===== src/rtl/apb_uart_fifo_regs_if.sv =====
// APB3 bus bundle between the system bus master and the UART register block.
interface apb_uart_fifo_regs_if;
  logic        PSEL;
  logic        PENABLE;
  logic        PWRITE;
  logic [7:0]  PADDR;
  logic [31:0] PWDATA;
  logic [31:0] PRDATA;
  logic        PREADY;
  logic        PSLVERR;

  modport master (
    output PSEL, PENABLE, PWRITE, PADDR, PWDATA,
    input  PRDATA, PREADY, PSLVERR
  );

  modport slave (
    input  PSEL, PENABLE, PWRITE, PADDR, PWDATA,
    output PRDATA, PREADY, PSLVERR
  );
endinterface


===== src/rtl/apb_uart_fifo_regs.sv =====
// APB3 register block for the UART: TX/RX FIFOs, sticky W1C overrun flags,
// level-based interrupts, baud divisor and FIFO level readback.
module apb_uart_fifo_regs #(
  parameter int DATA_W    = 8,
  parameter int DEPTH     = 16,
  parameter int CD_W      = 16,
  parameter int CD_RESET  = 325,
  parameter int TX_THRESH = 0,
  parameter int RX_THRESH = 1
) (
  input  logic                PCLK,
  input  logic                PRESET,
  apb_uart_fifo_regs_if.slave apb,
  output logic [DATA_W-1:0]   tx_data,
  output logic                tx_valid,
  input  logic                tx_ready,
  input  logic [DATA_W-1:0]   rx_data,
  input  logic                rx_valid,
  input  logic                rx_error,
  output logic [CD_W-1:0]     baud_div,
  output logic [6:0]          ctrl,
  output logic [3:0]          irq,
  output logic                irq_any
);

  localparam int AW = $clog2(DEPTH);
  localparam int CW = AW + 1;
  localparam logic [CW-1:0] FULL_CNT = CW'(DEPTH);
  localparam logic [CW-1:0] TX_TH    = CW'(TX_THRESH);
  localparam logic [CW-1:0] RX_TH    = CW'(RX_THRESH);

  localparam logic [7:0] A_DATA   = 8'h00;
  localparam logic [7:0] A_STATUS = 8'h04;
  localparam logic [7:0] A_CTRL   = 8'h08;
  localparam logic [7:0] A_BAUD   = 8'h0C;
  localparam logic [7:0] A_LEVEL  = 8'h10;

  logic              access, wr, rd, mapped;
  logic [31:0]       prdata;

  logic [DATA_W-1:0] tx_mem [DEPTH];
  logic [AW-1:0]     tx_wptr, tx_rptr;
  logic [CW-1:0]     tx_count;
  logic              tx_empty, tx_full, tx_push_req, tx_push, tx_pop, tx_ovr, tx_ovr_set;

  logic [DATA_W-1:0] rx_mem [DEPTH];
  logic [AW-1:0]     rx_wptr, rx_rptr;
  logic [CW-1:0]     rx_count;
  logic              rx_empty, rx_full, rx_push_req, rx_push, rx_pop, rx_ovr, rx_ovr_set;

  logic [3:0]        irq_next;
  logic              unused_pwdata;

  assign access = apb.PSEL & apb.PENABLE;
  assign wr     = access & apb.PWRITE;
  assign rd     = access & ~apb.PWRITE;
  assign mapped = (apb.PADDR == A_DATA) || (apb.PADDR == A_STATUS) || (apb.PADDR == A_CTRL) ||
                  (apb.PADDR == A_BAUD) || (apb.PADDR == A_LEVEL);

  assign apb.PREADY  = 1'b1;
  assign apb.PSLVERR = access & ~mapped;
  assign apb.PRDATA  = prdata;

  // Only the low PWDATA bits are stored; the rest are intentionally ignored.
  assign unused_pwdata = ^apb.PWDATA;

  // A push into a full FIFO is only safe when the head leaves in the same cycle.
  assign tx_empty    = (tx_count == '0);
  assign tx_full     = (tx_count == FULL_CNT);
  assign tx_valid    = ctrl[0] & ~tx_empty;
  assign tx_data     = tx_mem[tx_rptr];
  assign tx_pop      = tx_valid & tx_ready;
  assign tx_push_req = wr & (apb.PADDR == A_DATA);
  assign tx_push     = tx_push_req & (~tx_full | tx_pop);
  assign tx_ovr_set  = tx_push_req & tx_full & ~tx_pop;

  assign rx_empty    = (rx_count == '0);
  assign rx_full     = (rx_count == FULL_CNT);
  assign rx_pop      = rd & (apb.PADDR == A_DATA) & ~rx_empty;
  assign rx_push_req = rx_valid & ctrl[1] & ~rx_error;
  assign rx_push     = rx_push_req & (~rx_full | rx_pop);
  assign rx_ovr_set  = rx_push_req & rx_full & ~rx_pop;

  // TX storage write port; contents need no reset because the count gates them.
  always_ff @(posedge PCLK) begin
    if (!PRESET && tx_push) tx_mem[tx_wptr] <= apb.PWDATA[DATA_W-1:0];
  end

  // RX storage write port.
  always_ff @(posedge PCLK) begin
    if (!PRESET && rx_push) rx_mem[rx_wptr] <= rx_data;
  end

  // TX pointers and occupancy; pointers wrap naturally since DEPTH is a power of two.
  always_ff @(posedge PCLK) begin
    if (PRESET) begin
      tx_wptr  <= '0;
      tx_rptr  <= '0;
      tx_count <= '0;
    end else begin
      if (tx_push) tx_wptr <= tx_wptr + 1'b1;
      if (tx_pop)  tx_rptr <= tx_rptr + 1'b1;
      if (tx_push && !tx_pop)      tx_count <= tx_count + 1'b1;
      else if (!tx_push && tx_pop) tx_count <= tx_count - 1'b1;
    end
  end

  // RX pointers and occupancy.
  always_ff @(posedge PCLK) begin
    if (PRESET) begin
      rx_wptr  <= '0;
      rx_rptr  <= '0;
      rx_count <= '0;
    end else begin
      if (rx_push) rx_wptr <= rx_wptr + 1'b1;
      if (rx_pop)  rx_rptr <= rx_rptr + 1'b1;
      if (rx_push && !rx_pop)      rx_count <= rx_count + 1'b1;
      else if (!rx_push && rx_pop) rx_count <= rx_count - 1'b1;
    end
  end

  // Sticky overrun flags; a new overrun wins over a W1C in the same cycle.
  always_ff @(posedge PCLK) begin
    if (PRESET) begin
      tx_ovr <= 1'b0;
      rx_ovr <= 1'b0;
    end else begin
      tx_ovr <= (tx_ovr & ~(wr & (apb.PADDR == A_STATUS) & apb.PWDATA[2])) | tx_ovr_set;
      rx_ovr <= (rx_ovr & ~(wr & (apb.PADDR == A_STATUS) & apb.PWDATA[3])) | rx_ovr_set;
    end
  end

  // Control and baud divisor registers; a zero divisor would stall the baud generator.
  always_ff @(posedge PCLK) begin
    if (PRESET) begin
      ctrl     <= '0;
      baud_div <= CD_W'(CD_RESET);
    end else begin
      if (wr && apb.PADDR == A_CTRL) ctrl <= apb.PWDATA[6:0];
      if (wr && apb.PADDR == A_BAUD && apb.PWDATA[CD_W-1:0] != '0)
        baud_div <= apb.PWDATA[CD_W-1:0];
    end
  end

  // Interrupt conditions evaluated from current state, then registered below.
  always_comb begin
    irq_next    = '0;
    irq_next[0] = ctrl[2] & (tx_count <= TX_TH);
    irq_next[1] = ctrl[3] & (rx_count >= RX_TH);
    irq_next[2] = ctrl[4] & tx_ovr;
    irq_next[3] = ctrl[5] & rx_ovr;
  end

  // Registered interrupt vector and combined line.
  always_ff @(posedge PCLK) begin
    if (PRESET) begin
      irq     <= '0;
      irq_any <= 1'b0;
    end else begin
      irq     <= irq_next;
      irq_any <= |irq_next;
    end
  end

  // Read mux, driven only during a read access so the bus sees 0 otherwise.
  always_comb begin
    prdata = '0;
    if (rd) begin
      case (apb.PADDR)
        A_DATA:   prdata = rx_empty ? 32'h0 : 32'(rx_mem[rx_rptr]);
        A_STATUS: prdata = {26'h0, rx_empty, tx_empty, rx_ovr, tx_ovr, rx_full, tx_full};
        A_CTRL:   prdata = {25'h0, ctrl};
        A_BAUD:   prdata = 32'(baud_div);
        A_LEVEL:  prdata = {8'h00, 8'(rx_count), 8'h00, 8'(tx_count)};
        default:  prdata = '0;
      endcase
    end
  end

endmodule

===== src/flat_wrapper.sv =====
// flat-port wrapper written by rule: the top's interface ports become plain ports
module apb_uart_fifo_regs_flat 
#(
  parameter int DATA_W    = 8,
  parameter int DEPTH     = 16,
  parameter int CD_W      = 16,
  parameter int CD_RESET  = 325,
  parameter int TX_THRESH = 0,
  parameter int RX_THRESH = 1
)
  (PCLK, PRESET, tx_data, tx_valid, tx_ready, rx_data, rx_valid, rx_error, baud_div, ctrl, irq, irq_any, apb_PSEL, apb_PENABLE, apb_PWRITE, apb_PADDR, apb_PWDATA, apb_PRDATA, apb_PREADY, apb_PSLVERR);
  apb_uart_fifo_regs_if apb_i ();
  input  logic PCLK;
  input  logic PRESET;
  output logic [DATA_W-1:0] tx_data;
  output logic tx_valid;
  input  logic tx_ready;
  input  logic [DATA_W-1:0] rx_data;
  input  logic rx_valid;
  input  logic rx_error;
  output logic [CD_W-1:0] baud_div;
  output logic [6:0] ctrl;
  output logic [3:0] irq;
  output logic irq_any;
  input wire logic [$bits(apb_i.PSEL)-1:0] apb_PSEL;
  input wire logic [$bits(apb_i.PENABLE)-1:0] apb_PENABLE;
  input wire logic [$bits(apb_i.PWRITE)-1:0] apb_PWRITE;
  input wire logic [$bits(apb_i.PADDR)-1:0] apb_PADDR;
  input wire logic [$bits(apb_i.PWDATA)-1:0] apb_PWDATA;
  output wire logic [$bits(apb_i.PRDATA)-1:0] apb_PRDATA;
  output wire logic [$bits(apb_i.PREADY)-1:0] apb_PREADY;
  output wire logic [$bits(apb_i.PSLVERR)-1:0] apb_PSLVERR;
  assign apb_i.PSEL = apb_PSEL;
  assign apb_i.PENABLE = apb_PENABLE;
  assign apb_i.PWRITE = apb_PWRITE;
  assign apb_i.PADDR = apb_PADDR;
  assign apb_i.PWDATA = apb_PWDATA;
  assign apb_PRDATA = apb_i.PRDATA;
  assign apb_PREADY = apb_i.PREADY;
  assign apb_PSLVERR = apb_i.PSLVERR;
  apb_uart_fifo_regs #(.DATA_W(DATA_W), .DEPTH(DEPTH), .CD_W(CD_W), .CD_RESET(CD_RESET), .TX_THRESH(TX_THRESH), .RX_THRESH(RX_THRESH)) u_core (.PCLK(PCLK), .PRESET(PRESET), .apb(apb_i), .tx_data(tx_data), .tx_valid(tx_valid), .tx_ready(tx_ready), .rx_data(rx_data), .rx_valid(rx_valid), .rx_error(rx_error), .baud_div(baud_div), .ctrl(ctrl), .irq(irq), .irq_any(irq_any));
endmodule

===== config.mk =====
export PLATFORM = ihp-sg13g2
export DESIGN_NAME = apb_uart_fifo_regs_flat
export DESIGN_NICKNAME = d
export VERILOG_FILES = /design/src/rtl/apb_uart_fifo_regs_if.sv /design/src/rtl/apb_uart_fifo_regs.sv /design/src/flat_wrapper.sv
export SDC_FILE = /design/constraint.sdc
export NUM_CORES = 1
export LEC_CHECK = 0
export BUFFER_PORTS_ARGS = -buffer_cell sg13g2_buf_2
export CAP_MARGIN = 5
export CORE_ASPECT_RATIO = 1.1
export CORE_MARGIN = 18
export CORE_UTILIZATION = 45
export DETAILED_ROUTE_END_ITERATION = 10
export PLACE_DENSITY = 0.67
export SETUP_SLACK_MARGIN = 0.15
export SYNTH_ARGS = -nofsm -noshare
export SYNTH_HDL_FRONTEND = slang
export SYNTH_SLANG_ARGS = --single-unit

===== constraint.sdc =====
create_clock -name PCLK -period 1.51 [get_ports PCLK]
set_input_delay 0.2265 -clock PCLK [delete_from_list [all_inputs] [get_ports PCLK]]
set_output_delay 0.2265 -clock PCLK [all_outputs]
set_load 0.05 [all_outputs]

== Word-level counts from Yosys, hierarchy flattened ==
Memories as Yosys holds them, arrays and structs flattened. A register that Yosys moved wholly into a read port is not among the register bits.
Index checks and enable logic that the tools add are counted.

* Register bits: 56
* Bits in latches: 0
* Bits in writable memories: 256
* Bits in read-only memories: 0
* Input port bits: 56
* Output and inout port bits: 71
* Logic and storage cells: 111
* Memories: 2

{| class="wikitable"
|+ Memory list
! memory !! words !! bits a word !! read ports !! clocked after memory_dff !! wr ports !! RTL line !! source
|-
| u_core.rx_mem || 16 || 8 || 1 || 1 || 1 || apb_uart_fifo_regs.sv:46 || <nowiki>logic [DATA_W-1:0] rx_mem [DEPTH];</nowiki>
|-
| u_core.tx_mem || 16 || 8 || 1 || 1 || 1 || apb_uart_fifo_regs.sv:41 || <nowiki>logic [DATA_W-1:0] tx_mem [DEPTH];</nowiki>
|}

* $add $sub $neg: 8
* Multiply operators: 0
* Divide/modulo/power cells: 0
* Order comparisons: 2
* Equality and inequality tests: 6
* Shift operators: 0
* Multiplexer cells: 15
* Bitwise logic cells: 41
* Reduce and logical (&&, ||, !) cells: 25

{| class="wikitable"
|+ Operator list
! operator !! count
|-
| case mux 32 bit (5 select lines) || 1
|-
| 2-to-1 mux 32 bit || 1
|-
| AND 1 bit || 26
|-
| 2-to-1 mux 5 bit || 4
|-
| adder 4 x 1 -> 4 bit (second input constant) || 4
|-
| == test 8 x 4 -> 1 bit (second input constant) || 2
|-
| 2-to-1 mux 4 bit || 4
|-
| nonzero test 16 bit || 1
|-
| inverter 1 bit || 11
|-
| adder 5 x 1 -> 5 bit (second input constant) || 2
|-
| == test 5 bit (second input constant) || 2
|-
| zero test 5 bit || 2
|-
| subtractor 5 x 1 -> 5 bit (second input constant) || 2
|-
| logical AND 1 bit || 9
|-
| == test 8 x 3 -> 1 bit (second input constant) || 1
|-
| == test 8 x 5 -> 1 bit (second input constant) || 1
|-
| zero test 8 bit || 1
|-
| 2-to-1 mux 8 bit || 1
|-
| greater-or-equal comparator 5 x 1 -> 1 bit (second input constant) || 1
|-
| less-or-equal comparator 5 x 1 -> 1 bit (second input constant) || 1
|-
| zero test 1 bit || 5
|-
| logical OR 1 bit || 4
|-
| 2-to-1 mux 1 bit || 4
|-
| OR 1 bit || 4
|-
| other kinds (2) || 3
|}

== Depth between registers and ports, before layout ==
Gate-level depths: netlist of run 1.

* Depth after elaboration: 10
* Mapped depth: 9
* Mapped depth without buffers: 5

== Worst setup path after synthesis of run 1 ==
Ideal clock, no wire load.

* Path type: reg2out
* Start point: register (tool-made name)
* End point: output port apb_PRDATA[6]
* Arrival time: 1.454 ns
* Path slack: -0.171 ns
* Stages on the path, launching flop included: 9
* Buffers on the path: 3
* Cell sequence: dfrbpq_1 buf_1 buf_1 buf_1 mux4_1 a22oi_1 nand3_1 nand2_1 o21ai_1

{| class="wikitable"
|+ RTL lines
! item !! RTL line !! source
|-
| end: declaration || flat_wrapper.sv:30 || <nowiki>output wire logic [$bits(apb_i.PRDATA)-1:0] apb_PRDATA;</nowiki>
|}

==> results of run 1 <==
[what timing repair did]
item / CTS / global route
setup buffers: 26 / 27
resized for setup: 104 / 53
pin swaps: 31 / 19
endpoints found under the setup margin: 180 / 278
[flip-flops by register name, indices dropped and copies added, names as in the netlist, named ones only]
name             count
u_core.rx_wptr       4
u_core.tx_wptr       4
u_core.tx_mem      128
u_core.rx_count      5
u_core.tx_count      5
u_core.baud_div     16
u_core.ctrl          7
u_core.rx_mem      128
u_core.rx_rptr       4
u_core.tx_ovr        1
u_core.irq_any       1
u_core.tx_rptr       4
u_core.rx_ovr        1
u_core.irq           4
[how the worst min path moves through the flow]
stage / from / to
2_1_floorplan: u_core.rx_ovr / u_core.irq[3]
3_3_place_gp: u_core.rx_rptr[3] / register
3_5_place_dp: u_core.rx_mem[8][2] / u_core.rx_mem[8][2]
4_1_cts: PRESET / register
5_1_grt: PRESET / register
6_report: PRESET / register
[layout make-up]
type                    count  area, µm²
clock buffers              49       2030
tie cells                 332       2410
inverters                  20        111
fillers                  3036      25900
multi-input cells         674      11200
flip-flops and latches    320      15700
repair buffers            339       4620
[power by group through the flow]
stage	clock network, W	registers, W	logic, W
floorplan	0	0.0116	0.000217
global placement	0	0.0116	0.000315
detailed placement	0	0.0116	0.000320
CTS	0.00675	0.0115	0.000337
global route	0.00706	0.0115	0.000404
finish	0.00668	0.0115	0.000361
[cell usage in the layout, fill, tap and decap left out, types with 8 or more instances in the layout]
| cell | Yosys | layout |
|---|---|---|
| buf_1 | 90 | 125 |
| and2_2 | 0 | 15 |
| buf_16 | 0 | 52 |
| nor3_1 | 15 | 13 |
| buf_2 | 17 | 95 |
| and2_1 | 26 | 11 |
| nor4_2 | 8 | 11 |
| nand4_1 | 8 | 8 |
| inv_1 | 20 | 19 |
| dfrbpq_2 | 0 | 8 |
| tielo | 1 | 11 |
| nand3_1 | 34 | 34 |
| a22oi_1 | 20 | 20 |
| buf_4 | 22 | 24 |
| tiehi | 1 | 321 |
| o21ai_1 | 14 | 14 |
| nor2_1 | 37 | 34 |
| nand2_1 | 49 | 36 |
| nand2_2 | 2 | 15 |
| mux2_1 | 282 | 282 |
| buf_8 | 6 | 92 |
| a21oi_1 | 21 | 21 |
| mux4_1 | 74 | 74 |
| xnor2_1 | 8 | 8 |
| dfrbpq_1 | 320 | 312 |
| nor2b_1 | 21 | 21 |
[through the flow]
step	setup TNS (ps)	area, µm²
floorplan	-297	30700
global placement	-43270	32400
detailed placement	-43420	32400
CTS	-2570	35400
global route	-8790	36000
finish	-2470	36000
[layer usage]
metal | wire length (µm) | global-route usage, %
Metal4 | 1530 | 0.226
Metal3 | 20600 | 12.1
Metal2 | 30900 | 22.4
Metal5 | 11 | 0
[kinds of logic after synthesis]
logic type      Yosys count  share of synthesized area (%)
compound gates           61                           2.19
xor+xnor                 12                          0.620
buf+inv                 155                           4.90
flops                   320                           55.8
mux                     356                           28.2
other cells               2                         0.0516
simple gates            245                           8.23
==> run summary, run 1 <==
Startpoint Class: register
Initial Utilization: 45.4%
CTS H-Tree Depth: 3
Crit end category: output port
Syn Inst Count: 1151
RePlAce Congestion: 0.479
Most common cell in the netlist: dfrbpq_1
Full die area: 0.0818 mm²
Comb power frac: 2.0%
Final wirelength: 53.1 mm
Final setup viols: 54
Final non-filler cell total: 1734
Crit path kind: register to output port
Yosys top cell by area: dfrbpq_1
Hold WS: 111 ps
N_diodes: 0
Clock transition at path regs: 30 ps
Relative slew slack: 86.3%
Cell area after synthesis: 0.0281 mm²
Root Driver: buf_8
Unique masters post-synth: 36
Vias post-DR: 10100
Max-fanout violation count: 0
# Taps: 0
Detail Placement HPWL: 40.4 mm
Violated checks: negative setup slack
Worst IR Drop VDD: 9020 µV
Yosys warns: 1
Worst Path Required: 1280 ps
Cts bufs inserted: 49
Final Max Slew Viols: 0
Cell count after placement: 1632
CP arrival: 1520 ps
Fin nets: 1792
Switch Pwr: 0.00268 W
Vias in the first global route: 10600
Setup WS pre-CTS: -248 ps
PortBufs: 98
PD cells: 514 mW/mm²
LEAKAGE: 1900 nW
Critical path's slowest cell: mux4_1
Die Y: 298 µm
Area grow syn2layout: 28.2%
Avg Inst Size Synth: 24.4 µm²
Latest clock arrival within the worst-skew pair: 310 ps
Worst reg2reg startpoint: u_core.rx_count[0]
Worst path max stage delay: 210 ps
Initial antenna violation count: 0
R2r setup slk: 60 ps
Worst-margin pin slew: 343 ps
Main synth FF type: dfrbpq_1
Sequential share of power: 62.0%
Max-cap violations: 0
Clk sink count: 320
Crit path max-delay family: buffers and inverters
Fmax: 573 MHz
Register area share after synthesis: 55.8%
Clock network power share: 36.1%
Drt drc: 0
Run status: finished with violations
Layout Skew: 14.8 ps
Peak fanout along the critical path: 8
WP depth: 9
First-pass GRT wire length: 80.0 mm
Worst R2R End: u_core.rx_mem[7][2]
Initial drt markers: 549
Minimum clock period: 1750 ps
Worst hold path type: input port to register
CP Cell Sequence: buf_16 > buf_16 > buf_1 > buf_8 > mux4_1 > mux4_1 > nand2_2 > o21ai_1 > buf_4
Final setup margin: -235 ps
CTS tree: done
Period utilization: 116%
I/O Pins: 127
Worst reg2reg path depth: 9
Final core occ: 58.1%
RSZ-0062 raised after global routing: yes
Core area: 0.0620 mm²
Share of the synthesized area in the top cell type: 55.8%
Final Power: 0.0185 W
Post-DRT Antenna Nets: 0
Hold buffer count at cts: 0
Aggregate global-route resource usage: 8.38%
Setup crit end: apb_PRDATA[5]
Internal: 0.0158 W
Switching share of power: 14.5%
Largest cells by area after synthesis: dfrbpq_1 (56%), mux2_1 (18%), mux4_1 (10%)
Per-cell routed wire length: 30.6 µm
Die Wd: 274 µm
Total gr overflow: 0
DR pass1 iterations: 4
Vias/cell: 5.82
Clock Tree Buf Depth: 3
Largest net degree at the start of global routing: 9
Synth top cells by count: dfrbpq_1 (320), mux2_1 (282), buf_1 (90)
Fraction of layout instances using a drive strength above 1: 18.7%
Final hold violations: 0
Cell Rows: 69
Sum of buffers and inverters on the critical path: 5
Yosys reg bits: 320
Hold depth: 2
No activity file was read; power rests on OpenSTA's default activity.
==> inputs of run 2 (changes only) <==
- BUFFER_PORTS_ARGS: -buffer_cell sg13g2_buf_2 -> default
- DONT_BUFFER_PORTS: default -> 1
- PLACE_DENSITY: 0.67 -> default
==> run 2 against run 1 <==
The run still ends with negative setup slack unresolved. Worst hold slack lost 110 ps. Critical path depth down 2. Cell count is 8.5% lower. Flip-flop and latch count stayed put. Design area is 4.6% lower. Wire length shrank 1.8%. Sequential share of layout area up 2.1 points. Worst setup slack better by 48 ps. Largest power group unchanged.
==> run summary, run 2 (synthesis results as in run 1) <==
Die Wd: 274 µm
Worst R2R End: u_core.rx_mem[7][0]
CTS tree: done
PortBufs: 0
Final hold violations: 0
Cell Rows: 69
Aggregate global-route resource usage: 8.24%
Cts bufs inserted: 49
Latest clock arrival within the worst-skew pair: 310 ps
Area taken by multi-input logic gates: 0.0112 mm²
Max-cap violations: 0
Fillers: 3132
# Taps: 0
Largest net degree at the start of global routing: 65
Hold depth: 1
Metal3 WL: 20.7 mm
Detail Placement HPWL: 38.6 mm
Violated checks: negative setup slack
Fin nets: 1645
Per-cell routed wire length: 32.8 µm
Hold Crit Start: PRESET
Most frequent cells in the layout: tiehi (321), dfrbpq_1 (310), mux2_1 (282), buf_8 (79), buf_1 (79)
Final setup viols: 10
Worst IR Drop VDD: 12500 µV
Clock Tree Buf Depth: 3
Crit end category: output port
Core area: 0.0620 mm²
Final non-filler cell total: 1587
Fmax: 589 MHz
Cell count after placement: 1492
Vias in the first global route: 10200
Root Driver: buf_8
Max-fanout violation count: 0
Worst-margin pin slew: 348 ps
Highest routed layer: Metal5
Total gr overflow: 0
Worst Path Required: 1280 ps
CTS H-Tree Depth: 3
Drt drc: 0
Final Max Slew Viols: 0
Placed cell area: 0.0314 mm²
LEAKAGE: 1980 nW
Seq. cell area: 0.0157 mm²
Clk sink count: 320
Minimum clock period: 1700 ps
Final instance area: 0.0344 mm²
Area grow syn2layout: 22.2%
Initial drt markers: 428
Largest regs: u_core.rx_mem (128), u_core.tx_mem (128), u_core.baud_div (16)
PD cells: 534 mW/mm²
Worst reg2reg startpoint: u_core.rx_count[0]
Metal4 wire len: 1.02 mm
Period utilization: 112%
Comb power frac: 1.0%
Clock network power share: 36.5%
Initial antenna violation count: 0
Vias post-DR: 9621
Run status: finished with violations
Post-DRT Antenna Nets: 0
WL Metal2: 30.4 mm
Worst reg2reg path depth: 9
N_diodes: 0
Peak fanout along the critical path: 3
Full die area: 0.0818 mm²
Clock transition at path regs: 30 ps
Final core occ: 55.4%
Die Y: 298 µm
Relative slew slack: 86.1%
Worst hold path type: input port to register
RePlAce Congestion: 0.460
First-pass GRT wire length: 77.8 mm
RSZ-0062 raised after global routing: yes
Final wirelength: 52.1 mm
Switch Pwr: 0.00257 W
Startpoint Class: register
Sequential share of power: 62.6%
Final setup margin: -187 ps
R2r setup slk: 30 ps
Fraction of layout instances using a drive strength above 1: 14.2%
Crit path kind: register to output port
Vias/cell: 6.06
Hold endpoint: u_core.rx_rptr[3]
Commonest non-fill, non-tap cell in the layout: tiehi
I/O Pins: 127
CP arrival: 1470 ps
Switching share of power: 14.0%
DR pass1 iterations: 5
Internal: 0.0158 W
Layout Skew: 9.08 ps
Initial Utilization: 45.4%
==> run 2: changes by cell type in the layout (fill, tap and decap cells not counted), sizes merged <==
cell	previous run	this run
buf	388	237
dlygate4sd3	0	4
==> run 2: metal layers <==
layer,global-route usage [%],up-vias
Metal5,0,-
Metal4,0.0945,2
Metal3,11.9,137
Metal2,22.1,4487
Metal1,-,4995
==> run 2: timing repair <==
item	4_1_cts	5_1_grt
pin swaps	27	24
endpoints found under the setup margin	167	278
resized for setup	46	44
cloned	0	0
setup buffers	25	17
hold buffers	4	0
hold endpoints to repair	8	0
==> run 2: how the worst max path moves through the flow <==
stage | startpoint | to | slack [ps] | cells after the start
global route | u_core.rx_count[0] | apb_PRDATA[5] | -300 | 7
finish | u_core.rx_count[0] | apb_PRDATA[5] | -190 | 7
CTS | u_core.rx_count[3] | apb_PRDATA[1] | -230 | 7
detailed placement | apb_PADDR[6] | apb_PRDATA[5] | -100 | 8
floorplan | apb_PADDR[2] | u_core.rx_mem[14][0] | -30 | 9
global placement | apb_PADDR[6] | apb_PRDATA[5] | -90 | 8
==> run 2: critical path, cell delays in order, from the launching register on <==
cell and delay [ps]:
dfrbpq_1 180, nor4_2 230, nand2_2 110, buf_2 100, o21ai_1 90, a22oi_1 80
o21ai_1 220, buf_8 150
==> run 2: final cells by class <==
| type | count | share of cell area, % |
|---|---|---|
| timing repair buffer | 192 | 8.53 |
| inverter | 20 | 0.322 |
| sequential | 320 | 45.7 |
| multi-input combinational | 674 | 32.6 |
| tie | 332 | 7.01 |
| clock buffer | 49 | 5.90 |
==> run 2: power groups by stage <==
| stage | sequential (W) | clock (W) | combinational [W] |
|---|---|---|---|
| after floorplan | 0.0116 | 0 | 0.000217 |
| after global placement | 0.0116 | 0 | 0.000150 |
| after detailed placement | 0.0116 | 0 | 0.000150 |
| after CTS | 0.0115 | 0.00676 | 0.000162 |
| after global routing | 0.0115 | 0.00705 | 0.000204 |
| final | 0.0115 | 0.00669 | 0.000177 |
==> run 2: stage by stage <==
step	hold WS [ps]	worst slack, ps	TNS (ps)	power (W)
after floorplan	271	-28.3	-297	0.0118
after global placement	306	-86.7	-6730	0.0117
after detailed placement	309	-96.5	-8030	0.0117
after CTS	1.85	-226	-1850	0.0184
after global routing	4.41	-299	-5780	0.0187
final	0.858	-187	-1160	0.0183
==> inputs of run 3 (changes only) <==
- RECOVER_POWER: default -> 25
==> run 3 against run 2 <==
The flow still finishes with violations (negative setup slack). Non-clock buffer count unchanged. Worst setup slack improved by 18 ps. Via count hardly changed. Fmax is 1.1% higher. Utilization shrank 0.13 points. Total power about the same. Clock skew barely moved. Wire length shrank 0.10%. Critical path depth stayed put. Die area unchanged. Count of clock-buffer cells in the layout stayed put. Largest cell class unchanged. Highest routed layer is now Metal4.
==> run summary, run 3 (synthesis results as in run 1) <==
Worst Path Required: 1280 ps
Total gr overflow: 0
Full die area: 0.0818 mm²
Final Power: 0.0183 W
RePlAce Congestion: 0.460
Latest clock arrival within the worst-skew pair: 310 ps
# Taps: 0
Vias in the first global route: 10200
Final non-filler cell total: 1587
Crit path max-delay family: compound AO/OA/AOI/OAI gates
Initial drt markers: 418
Clock Tree Buf Depth: 3
First-pass GRT wire length: 77.8 mm
Startpoint Class: register
Commonest non-fill, non-tap cell in the layout: tiehi
Worst hold path type: input port to register
Worst path max stage delay: 230 ps
Post-DRT Antenna Nets: 0
Area taken by multi-input logic gates: 0.0112 mm²
Fmax: 596 MHz
Final core occ: 55.3%
Metal4 wire len: 1.30 mm
PortBufs: 0
Critical path's slowest cell: nor4_2
Root Driver: buf_8
Final hold violations: 0
Final Max Slew Viols: 0
Worst-margin pin slew: 357 ps
Peak fanout along the critical path: 3
Drt drc: 0
Relative slew slack: 85.8%
Final setup margin: -169 ps
Cell Rows: 69
Vias post-DR: 9622
CP arrival: 1450 ps
Crit end category: output port
CTS tree: done
Vias/cell: 6.06
Clk sink count: 320
Minimum clock period: 1680 ps
Per-cell routed wire length: 32.8 µm
Die Wd: 274 µm
Initial Utilization: 45.4%
N_diodes: 0
Die Y: 298 µm
DR pass1 iterations: 5
PD cells: 535 mW/mm²
Violated checks: negative setup slack
CP Cell Sequence: nor4_2 > nand2_2 > buf_2 > o21ai_1 > a22oi_1 > o21ai_1 > buf_8
Aggregate global-route resource usage: 8.24%
Layout Skew: 8.91 ps
Core area: 0.0620 mm²
WL Metal2: 30.1 mm
I/O Pins: 127
Initial antenna violation count: 0
Setup WS pre-CTS: -96.5 ps
LEAKAGE: 1980 nW
Clock transition at path regs: 30 ps
Seq. cell area: 0.0157 mm²
Max-fanout violation count: 0
Largest regs: u_core.rx_mem (128), u_core.tx_mem (128), u_core.baud_div (16)
Fraction of layout instances using a drive strength above 1: 13.7%
Metal3 WL: 20.7 mm
CTS H-Tree Depth: 3
Final setup viols: 8
Area grow syn2layout: 22.0%
RSZ-0062 raised after global routing: yes
Fin nets: 1645
Cell count after placement: 1492
Most frequent cells in the layout: tiehi (321), dfrbpq_1 (311), mux2_1 (282), buf_1 (84), buf_8 (79)
Cell mode on critical path: o21ai_1
Max-cap violations: 0
Sum of buffers and inverters on the critical path: 2
Fillers: 3142
Largest net degree at the start of global routing: 65
Cts bufs inserted: 49
Crit path kind: register to output port
Final wirelength: 52.1 mm
Period utilization: 111%
Run status: finished with violations
Worst IR Drop VDD: 12600 µV
Detail Placement HPWL: 38.6 mm
[run 3: path summary, 6_finish.rpt]
kind	end	from	slack, ps	cells after the start
max	apb_PRDATA[5]	u_core.rx_count[0]	-170	7
min	u_core.rx_rptr[3]	PRESET	4	1
max reg2reg	u_core.rx_mem[7][6]	u_core.rx_count[0]	30	9
min reg2reg	u_core.rx_mem[12][7]	u_core.rx_mem[12][7]	310	1
[run 3: cell type report]
class / count / area share (%)
inverters: 20 / 0.323
repair buffers: 192 / 8.38
multi-input cells: 674 / 32.6
flip-flops and latches: 320 / 45.8
clock buffers: 49 / 5.91
tie cells: 332 / 7.03
[run 3: power breakdown]
group | switching, W | total, W | internal [W]
sequential | 0.000000967 | 0.0115 | 0.0115
clock | 0.00241 | 0.00669 | 0.00427
combinational | 0.000151 | 0.000177 | 0.0000250
[run 3: worst register-to-register path, delay by kind of cell (launching register included)]
kind / cells / stage delay [ps]
AND/OR/NAND/NOR: 3 / 450
flip-flops: 1 / 180
multiplexers: 1 / 160
AO/OA/AOI/OAI: 1 / 130
buffers and inverters: 4 / 440
[run 3: stage by stage]
| stage | setup TNS (ps) | instance area [µm²] | hold WS (ps) |
|---|---|---|---|
| 3_3_place_gp | -6730 | 31400 | 306 |
| 6_report | -1130 | 34300 | 3.65 |
| 3_5_place_dp | -8030 | 31400 | 309 |
| 2_1_floorplan | -297 | 30700 | 271 |
| 4_1_cts | -1850 | 34000 | 1.85 |
| 5_1_grt | -7070 | 34300 | 4.41 |
[run 3: per-layer routing]
| layer | up-vias | share of wire [%] | global-route usage, % |
|---|---|---|---|
| Metal1 | 4999 | - | - |
| Metal2 | 4474 | 58 | 22.1 |
| Metal3 | 149 | 40 | 11.9 |
| Metal4 | 0 | 2.5 | 0.0945 |
| Metal5 | - | 0 | 0 |
[run 3: repair_timing]
| action | in CTS | in global routing |
|---|---|---|
| setup buffers | 25 | 17 |
| hold buffers | 4 | 0 |
| setup endpoints to repair | 167 | 278 |
| gates resized for setup | 46 | 44 |
| pin swaps | 27 | 24 |
| hold endpoints to repair | 8 | 0 |
